<file path="src/rtl/cla_accum.sv">
// cla_accum: two-stage pipelined two's-complement accumulator.
// Stage 1 registers the operand. Stage 2 adds or subtracts it into the
// accumulator through a grouped carry-lookahead adder, with optional
// saturation, a sticky signed-overflow flag and a saturating sample counter.
module cla_accum #(
  parameter int WIDTH    = 17,
  parameter int GROUP    = 4,
  parameter int SATURATE = 0
) (
  input  logic             clk,
  input  logic             reset,
  input  logic             in_valid,
  input  logic [WIDTH-1:0] in_data,
  input  logic             sub,
  input  logic             clear,
  output logic [WIDTH-1:0] acc_q,
  output logic             out_valid,
  output logic             ovf,
  output logic [7:0]       count
);

  // Number of CLA groups; the top group is narrower when WIDTH % GROUP != 0.
  localparam int NGRP = (WIDTH + GROUP - 1) / GROUP;

  localparam logic [WIDTH-1:0] MAX_POS = {1'b0, {(WIDTH-1){1'b1}}};
  localparam logic [WIDTH-1:0] MAX_NEG = {1'b1, {(WIDTH-1){1'b0}}};

  // Stage 1 state
  logic [WIDTH-1:0] op_q;
  logic             sub_q;
  logic             op_valid_q;

  // Stage 2 state (acc_q is itself the accumulator register)
  logic [WIDTH-1:0] acc_d;
  logic             ovf_q, ovf_d;
  logic [7:0]       count_q, count_d;
  logic             out_valid_q, out_valid_d;

  // Adder internals
  logic [WIDTH-1:0] b_eff;
  logic [WIDTH-1:0] bit_g, bit_p;
  logic [NGRP-1:0]  grp_g, grp_p;
  logic [NGRP:0]    grp_c;
  logic [WIDTH-1:0] bit_c;
  logic [WIDTH-1:0] sum;
  logic             la_carry, la_prop;
  logic             ovf_now;

  // Stage 1 valid: clear and reset both flush a pending operand.
  always_ff @(posedge clk) begin
    if (reset || clear) begin
      op_valid_q <= 1'b0;
    end else begin
      op_valid_q <= in_valid;
    end
  end

  // Stage 1 payload: only loaded with a valid sample.
  // NOTE: payload registers carry no reset; op_valid_q gates every use of them.
  always_ff @(posedge clk) begin
    if (in_valid) begin
      op_q  <= in_data;
      sub_q <= sub;
    end
  end

  // Grouped carry-lookahead adder computing acc_q + (sub ? ~op : op) + sub.
  // NOTE: every variable gets a default at the top so no path can infer a latch.
  always_comb begin
    b_eff    = sub_q ? ~op_q : op_q;
    bit_g    = acc_q & b_eff;
    bit_p    = acc_q | b_eff;
    grp_g    = '0;
    grp_p    = '0;
    grp_c    = '0;
    bit_c    = '0;
    la_carry = 1'b0;
    la_prop  = 1'b1;

    // Group generate/propagate, built from the group's LSB upward.
    // NOTE: blocking assignments here, so later lines see the updated values.
    for (int i = 0; i < WIDTH; i++) begin
      if (i % GROUP == 0) begin
        grp_g[i / GROUP] = bit_g[i];
        grp_p[i / GROUP] = bit_p[i];
      end else begin
        grp_g[i / GROUP] = bit_g[i] | (bit_p[i] & grp_g[i / GROUP]);
        grp_p[i / GROUP] = bit_p[i] & grp_p[i / GROUP];
      end
    end

    // Carry into each group in flat sum-of-products form, so no group waits
    // on the carry of the group below it. grp_c[NGRP] is the MSB carry-out.
    grp_c[0] = sub_q;
    for (int k = 0; k < NGRP; k++) begin
      la_carry = 1'b0;
      la_prop  = 1'b1;
      for (int j = k; j >= 0; j--) begin
        la_carry = la_carry | (la_prop & grp_g[j]);
        la_prop  = la_prop & grp_p[j];
      end
      grp_c[k + 1] = la_carry | (la_prop & sub_q);
    end

    // Bit carries inside each group start from the lookahead group carry.
    bit_c[0] = grp_c[0];
    for (int i = 1; i < WIDTH; i++) begin
      if (i % GROUP == 0) begin
        bit_c[i] = grp_c[i / GROUP];
      end else begin
        bit_c[i] = bit_g[i-1] | (bit_p[i-1] & bit_c[i-1]);
      end
    end

    sum     = acc_q ^ b_eff ^ bit_c;
    ovf_now = bit_c[WIDTH-1] ^ grp_c[NGRP];
  end

  // Stage 2 next state: accumulate, saturate if enabled, update flags.
  always_comb begin
    acc_d       = acc_q;
    ovf_d       = ovf_q;
    count_d     = count_q;
    out_valid_d = 1'b0;
    if (op_valid_q) begin
      out_valid_d = 1'b1;
      ovf_d       = ovf_q | ovf_now;
      count_d     = (count_q == 8'hFF) ? count_q : count_q + 8'd1;
      if ((SATURATE != 0) && ovf_now) begin
        // On overflow both effective operands share acc_q's sign bit.
        acc_d = acc_q[WIDTH-1] ? MAX_NEG : MAX_POS;
      end else begin
        acc_d = sum;
      end
    end
  end

  // Stage 2 registers; reset and clear return the same state.
  always_ff @(posedge clk) begin
    if (reset || clear) begin
      acc_q       <= '0;
      ovf_q       <= 1'b0;
      count_q     <= 8'd0;
      out_valid_q <= 1'b0;
    end else begin
      acc_q       <= acc_d;
      ovf_q       <= ovf_d;
      count_q     <= count_d;
      out_valid_q <= out_valid_d;
    end
  end

  assign out_valid = out_valid_q;
  assign ovf       = ovf_q;
  assign count     = count_q;

endmodule

</file>
<file path="config.mk">
export PLATFORM = ihp-sg13g2
export DESIGN_NAME = cla_accum
export DESIGN_NICKNAME = d
export VERILOG_FILES = /design/src/rtl/cla_accum.sv
export SDC_FILE = /design/constraint.sdc
export NUM_CORES = 1
export LEC_CHECK = 0
export BUFFER_PORTS_ARGS = -buffer_cell sg13g2_buf_2
export CAP_MARGIN = 20
export CORE_MARGIN = 18
export CORE_UTILIZATION = 47
export CTS_CLUSTER_SIZE = 6
export DETAILED_ROUTE_END_ITERATION = 6
export PLACE_DENSITY_LB_ADDON = 0.12
export SYNTH_ARGS = -nofsm -noshare
export SYNTH_HDL_FRONTEND = slang
export SYNTH_SLANG_ARGS = --single-unit
</file>
<file path="constraint.sdc">
create_clock -name clk -period 2.2 [get_ports clk]
set_clock_uncertainty 0.15 [all_clocks]
set_input_delay 0.22 -clock clk [delete_from_list [all_inputs] [get_ports clk]]
set_output_delay 0.22 -clock clk [all_outputs]
set_load 0.005 [all_outputs]
</file>
==> impl_metrics.ini, run 1 <==
[sta]
drv_fanout = 0
min_period_ps = 2490
slew_headroom = 0.911
max_freq_ghz = 0.402
worst_pin_slew_ps = 224
fin_crit_sh = 1.13
rsz0062_at_grt = yes
finalHoldViolCount = 0
drv_slew = 0
setup_ws_ps = -285
setup_violations = 7

[logic_synthesis]
syn_avg_cell_area_um2 = 14.4
ys_seq_elements = 46
synthCells = 431
yosysSeqAreaShare = 0.362
ys_types = 35
synth_common_cells = nor2_1 (48), dfrbpq_1 (46), nand2_1 (37)
yosys.cell_count.top_type = nor2_1
synth_top_area_frac = 0.362
ys.flop_type = dfrbpq_1
yosysWarnings = 1
synth.largest_area_cell = dfrbpq_1
synth_area_leaders = dfrbpq_1 (36%), mux2_1 (6.1%), xnor2_1 (5.8%)
netlist_area_um2 = 6220

[critical_path]
worstSetupEndpointType = flop
max_stage_delay_ps = 230
path_buf_inv = 6
cp_slowest_cell = dfrbpq_2
worst_setup_path_start_kind = flop
worst_ep_required_time_ps = 2170
crit_fanout = 5
crit_chain = buf_2 -> nor2_1 -> o21ai_1 -> nand4_1 -> nand4_1 -> buf_1 -> buf_2 -> a22oi_1 -> a221oi_1 -> buf_2 -> o21ai_1 -> o21ai_1 -> a22oi_1 -> buf_1 -> buf_1 -> or4_1 -> nand3_1 -> mux2_1
worst-setup-path-type = reg2reg
cp_data_arrival_time_ps = 2460
crit_family = compound AO/OA/AOI/OAI gates

[global_route]
antenna_found_initial = 0
grt_overflow_total = 0
grt_usage = 0.0747
grt_start_max_net_pins = 9
grt_pass1_wl_um = 19500
grt_pass1_vias = 3307

[floorplanning]
taps = 0
core_area_um2 = 13000
ioPinCount = 49
start_util = 0.478
rows = 30
die-width_um = 151
die_h_um = 151
die_area_um2 = 22800

[finish]
n_fill_cell = 770
num-nets-final = 630
final_cells = 613
layout-drive-gt1-share = 0.147
post-route-util = 0.594
num_antenna_cells = 0
syn2layout_area_growth_pct = 24.2

[outcome]
run_status = complete, but fails checks
violations = setup timing

[clocking]
cts_tree = built
clock-sinks = 46
numCtsBuffers = 9
clk_latency_ps = 240
root_buffer = buf_4
clockBufferDepth = 2
clk_pin_slew_ps = 50
htreeDepth = 3

[drt]
first_iter_violations = 144
wl_per_cell_um = 19.6
wirelength_metal2_um = 6310
wl_metal4_um = 509
first_pass_iters = 4
drc = 0
wl_metal3_um = 5160
vias = 3244
ant_nets = 0
wl_um = 12000
vias_per_cell = 5.29

[power_and_ir_drop]
p_leak_nw = 356
ir_drop_mv = 3.35
p_per_area_nw_per_um2 = 255
finalPower_mw = 1.97

[place]
place_inst = 575
dpl.hpwl_um = 9430
place_ws_ps = -286
gp_congestion = 0.489
port_buffers = 48

[hold_path]
min_path_type = in2reg

[run]
drv_cap = 0
[cell families after synthesis]
group | synth area share
other cells | 0.00117
simple gates | 0.242
xor+xnor | 0.112
compound gates | 0.141
mux | 0.0613
buf+inv | 0.0805
flops | 0.362
[per-layer routing]
| layer | up-vias | GRT usage | part of all wire |
|---|---|---|---|
| Metal1 | 1795 | - | - |
| Metal2 | 1363 | 0.186 | 0.53 |
| Metal3 | 84 | 0.118 | 0.43 |
| Metal4 | 2 | 0.00244 | 0.042 |
| Metal5 | - | 0 | 0.0021 |
[cells in the final DEF, fill, tap and decap left out, drive strengths merged, types with 9 or more instances in the layout]
cell type / instances
buf: 168
nor2: 48
tiehi: 46
dfrbpq: 46
nand2: 37
a21oi: 33
o21ai: 32
xnor2: 25
xor2: 23
mux2: 21
inv: 20
nand3: 16
nor2b: 14
nand2b: 12
nor3: 11
and2: 10
a22oi: 9
[per-stage QoR]
step                hold slack [ps]  TNS, ps  area [µm²]
floorplan                       148    -36.2        6550
global placement                160     -580        7270
detailed placement              164    -1280        7270
CTS                            6.58     -853        7700
global route                  -1.75    -2600        7730
finish                         13.1    -1160        7730
[layout make-up]
class                   count  area, µm²  share of cell area
clock buffers              14        167              0.0216
clock inverters             2       10.9             0.00141
multi-input cells         328       3500               0.453
inverters                  18       98.0              0.0127
tie cells                  46        334              0.0432
flip-flops and latches     46       2260               0.293
repair buffers            159       1350               0.175
[worst min-delay path: cells and delay by family]
family	cells	cell delay [ps]
buffers and inverters	1	60
and+or+nand+nor	1	40
AOI/OAI and AO/OA	1	40
[state kept, by name, indices dropped and copies added, names as in the netlist]
| name | count |
|---|---|
| acc_q | 17 |
| op_q | 17 |
| count | 8 |
| op_valid_q | 1 |
| out_valid | 1 |
| ovf | 1 |
| sub_q | 1 |
[path summary, 6_finish.rpt]
| kind | startpoint | to | slack (ps) | cells past startpoint |
|---|---|---|---|---|
| worst min register to register | count[7]$_SDFFE_PP0P_ | count[7]$_SDFFE_PP0P_ | 180 | 2 |
| worst max register to register | sub_q$_DFFE_PP_ | acc_q[16]$_SDFFE_PP0P_ | -290 | 18 |
| worst min-delay path | sub | sub_q$_DFFE_PP_ | 10 | 3 |
| worst max-delay path | sub_q$_DFFE_PP_ | acc_q[16]$_SDFFE_PP0P_ | -290 | 18 |
[power breakdown]
part / total [mW] / switching (mW) / internal (mW)
Clock: 0.383 / 0.203 / 0.179
Combinational: 0.394 / 0.200 / 0.194
Sequential: 1.19 / 0.0268 / 1.17
Total: 1.97 / 0.430 / 1.54
[what timing repair did]
action                                  in CTS  in global routing
pin swaps                                   14                 15
setup buffers                               19                  7
endpoints found under the setup margin       8                 10
endpoints found under the hold margin        5                  0
hold buffers                                 5                  0
resized for setup                            9                  9
Note: power is estimated with default switching activity, not from simulation.
==> inputs of run 2 (changes only) <==
--- a/config.mk
+++ b/config.mk
@@ -5,6 +5,7 @@
 export SDC_FILE = /design/constraint.sdc
 export NUM_CORES = 1
 export LEC_CHECK = 0
+export ABC_AREA = 1
 export BUFFER_PORTS_ARGS = -buffer_cell sg13g2_buf_2
 export CAP_MARGIN = 20
 export CORE_MARGIN = 18
@@ -12,6 +13,8 @@
 export CTS_CLUSTER_SIZE = 6
 export DETAILED_ROUTE_END_ITERATION = 6
 export PLACE_DENSITY_LB_ADDON = 0.12
+export SLEW_MARGIN = 20
 export SYNTH_ARGS = -nofsm -noshare
 export SYNTH_HDL_FRONTEND = slang
 export SYNTH_SLANG_ARGS = --single-unit
+export TNS_END_PERCENT = 10
==> run 2 against run 1 <==
Compared with the run above:
- fmax up 27%
- critical endpoint is now ovf$_SDFFE_PP0P_
- the run now ends clean
- count of clock-buffer cells in the layout down 5
- worst setup slack better by 530 ps
- sequential cell count unchanged
- critical path type unchanged
- worst hold slack better by 9.9 ps
- non-clock buffer count down 94
- highest routed layer is now Metal4
- final area down 27%
- register-to-register slack better by 530 ps
- critical path depth unchanged
- largest cell class is now flip-flops and latches
- combinational power down 39%
==> impl_metrics.ini, run 2 <==
[outcome]
run_status = completed

[drt]
first_iter_violations = 81
vias_per_cell = 4.95
ant_nets = 0
wl_per_cell_um = 18.7
wl_um = 7900
first_pass_iters = 4
vias = 2090
drc = 0

[critical_path]
cp_data_arrival_time_ps = 1920
crit_family = simple AND/OR/NAND/NOR gates
cp_slowest_cell = dfrbpq_2
crit_fanout = 7
worst-setup-path-type = reg2reg
worstSetupEndpointType = flop
crit_chain = inv_4 -> nand2_2 -> nand3_1 -> nand2_1 -> nand3_1 -> nand3_1 -> nand3_1 -> nand3_1 -> nand3_1 -> nand3_1 -> nand4_1 -> nand2_1 -> nand4_1 -> nand2_1 -> nand2_2 -> nand2_1 -> nand3_1 -> a21oi_1
cp_common_cell = nand3_1
max_stage_delay_ps = 250
worst_ep_required_time_ps = 2160
path_buf_inv = 1
worst_setup_path_start_kind = flop

[global_route]
grt_pass1_vias = 2160
grt_pass1_wl_um = 12800
grt_start_max_net_pins = 9
grt_overflow_total = 0
grt_usage = 0.0625
antenna_found_initial = 0

[finish]
num_antenna_cells = 0
num-nets-final = 444
layout-drive-gt1-share = 0.159
mostFrequentLayoutCells = nand2_1 (68), buf_2 (49), tiehi (46), dfrbpq_1 (45), inv_1 (37)
final_area_um2 = 5670
final_common_cell = nand2_1
n_fill_cell = 579
final_cells = 422
post-route-util = 0.578
syn2layout_area_growth_pct = 20.2

[place]
placed_area_um2 = 5450
gp_congestion = 0.471
place_ws_ps = 168
port_buffers = 48
place_inst = 406
dpl.hpwl_um = 6390

[floorplanning]
die-width_um = 136
die_h_um = 136
die_area_um2 = 18500
start_util = 0.481
rows = 26
core_area_um2 = 9810
ioPinCount = 49
taps = 0

[logic_synthesis]
synth_common_cells = nand2_1 (68), dfrbpq_1 (46), inv_1 (35)
netlist_area_um2 = 4720
synth.largest_area_cell = dfrbpq_1
synth_top_area_frac = 0.478
ys_types = 27
synthCells = 310
ys_seq_elements = 46
yosysSeqAreaShare = 0.478
yosys.cell_count.top_type = nand2_1
ys.flop_type = dfrbpq_1
syn_avg_cell_area_um2 = 15.2
yosysWarnings = 1
synth_area_leaders = dfrbpq_1 (48%), nand2_1 (10%), mux2_1 (5.8%)

[clocking]
root_buffer = buf_4
numCtsBuffers = 9
clk_pin_slew_ps = 50
htreeDepth = 3
clock-sinks = 46
cts_tree = built
clk_latency_ps = 240
clockBufferDepth = 2

[sta]
slew_headroom = 0.890
setup_ws_ps = 240
worst_pin_slew_ps = 276
finalHoldViolCount = 0
max_freq_ghz = 0.510
drv_slew = 0
fin_setup_tns_ps = 0
hold_slack_ps = 22.9
fin_crit_sh = 0.891
setup_violations = 0
drv_fanout = 0
min_period_ps = 1960

[power_and_ir_drop]
p_leak_nw = 279
ir_drop_mv = 3.41
finalPower_mw = 1.77
p_per_area_nw_per_um2 = 312

[hold_path]
min_path_type = in2reg

[run]
drv_cap = 0
run 2: worst register-to-register path: cells and delay by family (launching register included):
kind	cells	stage delay, ps
DFF	1	250
AOI/OAI and AO/OA	1	80
and+or+nand+nor	16	1310
buffers and inverters	1	40
run 2: worst paths after layout:
kind	from	endpoint	slack, ps	depth (start not counted)
worst max-delay path	sub_q$_DFFE_PP_	ovf$_SDFFE_PP0P_	240	18
worst min-delay path	in_data[13]	op_q[13]$_DFFE_PP_	20	2
worst max register to register	sub_q$_DFFE_PP_	ovf$_SDFFE_PP0P_	240	18
worst min register to register	ovf$_SDFFE_PP0P_	ovf$_SDFFE_PP0P_	160	2
run 2: routing by layer:
metal,share of wire,routed length [µm],global-route usage,vias up
Metal5,0,0,0,-
Metal1,-,-,-,1205
Metal3,0.41,3270,0.0933,15
Metal2,0.58,4560,0.165,870
Metal4,0.0089,70,0,0
run 2: where the power goes:
group / total (mW) / switching (mW) / internal, mW
sequential: 1.19 / 0.0203 / 1.17
clock: 0.341 / 0.187 / 0.153
combinational: 0.239 / 0.129 / 0.111
total: 1.77 / 0.336 / 1.43
run 2: area by class of cell:
class                           count  area, µm²  share of cell area
Sequential cell                    46       2260               0.398
Multi-Input combinational cell    218       2140               0.378
Timing Repair Buffer               65        597               0.105
Tie cell                           46        334              0.0589
Inverter                           36        201              0.0355
Clock buffer                        9        131              0.0230
Clock inverter                      2       10.9             0.00192
run 2: repair_timing:
action,CTS,global route
resized for setup,0,2
hold buffers,3,1
setup buffers,0,1
endpoints found under the setup margin,0,5
endpoints found under the hold margin,3,1
run 2: kinds of logic (layout without fill, tap and decap cells):
logic type,after synthesis,count (layout),synth area share
XOR/XNOR,29,29,0.0893
other,1,46,0.00154
AND/OR/NAND/NOR,144,144,0.242
flip-flops,46,46,0.478
buffers and inverters,45,112,0.0666
multiplexers,15,15,0.0577
AO/OA/AOI/OAI,30,30,0.0653
==> inputs of run 3 (changes only) <==
--- a/config.mk
+++ b/config.mk
@@ -12,6 +12,7 @@
 export CORE_UTILIZATION = 47
 export CTS_CLUSTER_SIZE = 6
 export DETAILED_ROUTE_END_ITERATION = 6
+export MAX_ROUTING_LAYER = Metal4
 export PLACE_DENSITY_LB_ADDON = 0.12
 export SLEW_MARGIN = 20
 export SYNTH_ARGS = -nofsm -noshare
==> constraint.sdc (replaced) <==
create_clock -name clk -period 1.87 [get_ports clk]
set_clock_uncertainty 0.15 [all_clocks]
set_input_delay 0.187 -clock clk [delete_from_list [all_inputs] [get_ports clk]]
set_output_delay 0.187 -clock clk [all_outputs]
set_load 0.005 [all_outputs]
==> run 3 against run 2 <==
Compared with the run above:
- the run now ends with setup timing unresolved
- worst hold slack better by 17 ps
- critical path depth stayed put
- count of clock-buffer cells in the layout stayed put
- sequential cell count stayed put
- critical path type unchanged
- clock power is 17% higher
- die area stayed put
- sequential power is 18% higher
- combinational power is 34% higher
- worst setup slack worse by 270 ps
- critical endpoint is now acc_q[15]$_SDFFE_PP0P_
- largest power group unchanged
==> impl_metrics.ini, run 3 (synthesis gave the netlist of run 2 again) <==
[finish]
mostFrequentLayoutCells = nand2_1 (65), buf_2 (49), tiehi (46), dfrbpq_1 (45), inv_1 (37)
syn2layout_area_growth_pct = 28.4
num-nets-final = 476
final_common_cell = nand2_1
final_cells = 454
num_antenna_cells = 0
layout-drive-gt1-share = 0.156

[outcome]
run_status = complete, but fails checks
violations = setup timing

[place]
port_buffers = 48
gp_congestion = 0.582
dpl.hpwl_um = 6330
place_inst = 421

[global_route]
metal3_usage = 0.0943
grt_overflow_total = 0
metal2_usage = 0.175
grt-busiest-layer = Metal2
grt_pass1_vias = 2259
grt_pass1_wl_um = 13500
antenna_found_initial = 0
grt_usage = 0.0902
use_metal4 = 0
grt_start_max_net_pins = 9

[critical_path]
critPathLaunch = sub_q$_DFFE_PP_
rr_worst_depth = 18
r2r_end = acc_q[15]$_SDFFE_PP0P_
worstSetupEndpointType = flop
reg2reg_from = sub_q$_DFFE_PP_
crit_fanout = 6
worst_ep_required_time_ps = 1840
worst-setup-path-type = reg2reg
worst_setup_path_start_kind = flop
cp_data_arrival_time_ps = 1870
r2r_slack_ps = -30

[drt]
drc = 0
vias_per_cell = 4.86
wl_um = 8200
wl_per_cell_um = 18.1
vias = 2208
first_iter_violations = 136
ant_nets = 0
first_pass_iters = 4

[sta]
rsz0062_at_grt = yes
finalHoldViolCount = 0
min_period_ps = 1900
max_freq_ghz = 0.526
drv_fanout = 0
drv_slew = 0
setup_violations = 4
slew_headroom = 0.922
setup_ws_ps = -29.6
worst_pin_slew_ps = 195
fin_crit_sh = 1.02

[clocking]
cts_tree = built
root_buffer = buf_4
clock-sinks = 46
clk_latency_ps = 230
numCtsBuffers = 9
clk_pin_slew_ps = 50
clockBufferDepth = 2
htreeDepth = 3

[floorplanning]
die_h_um = 136
start_util = 0.481
die_area_um2 = 18500
rows = 26
taps = 0
ioPinCount = 49
core_area_um2 = 9810
die-width_um = 136

[power_and_ir_drop]
finalPower_mw = 2.12
p_leak_nw = 259
ir_drop_mv = 4.82
p_per_area_nw_per_um2 = 349

[hold_path]
worstHoldEndpoint = op_q[0]$_DFFE_PP_
min_path_type = in2reg
min_delay_path_depth = 2
min-delay-start = in_valid

[run]
drv_cap = 0
==> run 3: cell count changes in the layout (fill, tap and decap cells not counted) <==
cell           previous run  this run
nand2_1                  68        65
dlygate4sd3_1             4        18
nand2_2                   5         8
buf_1                    12        29
buf_8                     0         1
==> run 3: timing repair <==
item / CTS / global route
pin swaps: 0 / 0
setup endpoints to repair: 6 / 8
hold buffers: 18 / 0
setup buffers: 1 / 3
endpoints found under the hold margin: 18 / 0
gates resized for setup: 2 / 3
==> run 3: how the worst max path moves through the flow <==
stage | endpoint | slack [ps] | cells after the start
final | acc_q[15]$_SDFFE_PP0P_ | -30 | 18
after global routing | acc_q[14]$_SDFFE_PP0P_ | -270 | 19
after detailed placement | acc_q[14]$_SDFFE_PP0P_ | -40 | 17
after floorplan | acc_q[15]$_SDFFE_PP0P_ | 110 | 20
after CTS | acc_q[15]$_SDFFE_PP0P_ | 1 | 19
after global placement | acc_q[15]$_SDFFE_PP0P_ | 20 | 17
==> run 3: layer usage <==
layer	up-vias	wire length (µm)
Metal1	1268	-
Metal2	919	4850
Metal3	21	3240
Metal4	0	110
Metal5	-	0
==> run 3: power by group <==
group,internal [mW],switching (mW)
clock network,0.180,0.218
logic,0.159,0.162
registers,1.37,0.0230
total,1.71,0.402
==> run 3: critical path, stage by stage (launching register included) <==
cell and delay (ps):
dfrbpq_2 230, buf_1 90, o21ai_1 130, nand2_2 80, nand3_1 50, nand3_1 100
nand3_1 70, nand3_1 100, nand3_1 80, nand3_1 100, nand4_1 80, nand2_1 70
and2_2 100, nand2_2 30, nand3_1 110, nand2_1 60, nand2_1 70, nand2_2 40
a21oi_2 40
==> run 3: area by class of cell <==
| cell class | instances | area (µm²) |
|---|---|---|
| Timing Repair Buffer | 97 | 973 |
| Sequential cell | 46 | 2260 |
| Multi-Input combinational cell | 218 | 2150 |
| Clock inverter | 2 | 10.9 |
| Clock buffer | 9 | 131 |
| Fill cell | 567 | 3760 |
| Inverter | 36 | 201 |
| Tie cell | 46 | 334 |
==> run 3: metrics by stage <==
stage / setup slack, ps / hold slack (ps) / TNS (ps) / utilization / area (µm²)
floorplan: 113 / 132 / 0 / - / 5040
finish: -29.6 / 39.5 / -81.1 / 0.617 / 6060
global placement: 17.5 / 148 / 0 / 0.568 / 5580
global route: -268 / 28.1 / -1490 / 0.617 / 6060
CTS: 0.991 / 37.4 / 0 / 0.614 / 6020
detailed placement: -40.0 / 153 / -151 / 0.568 / 5580
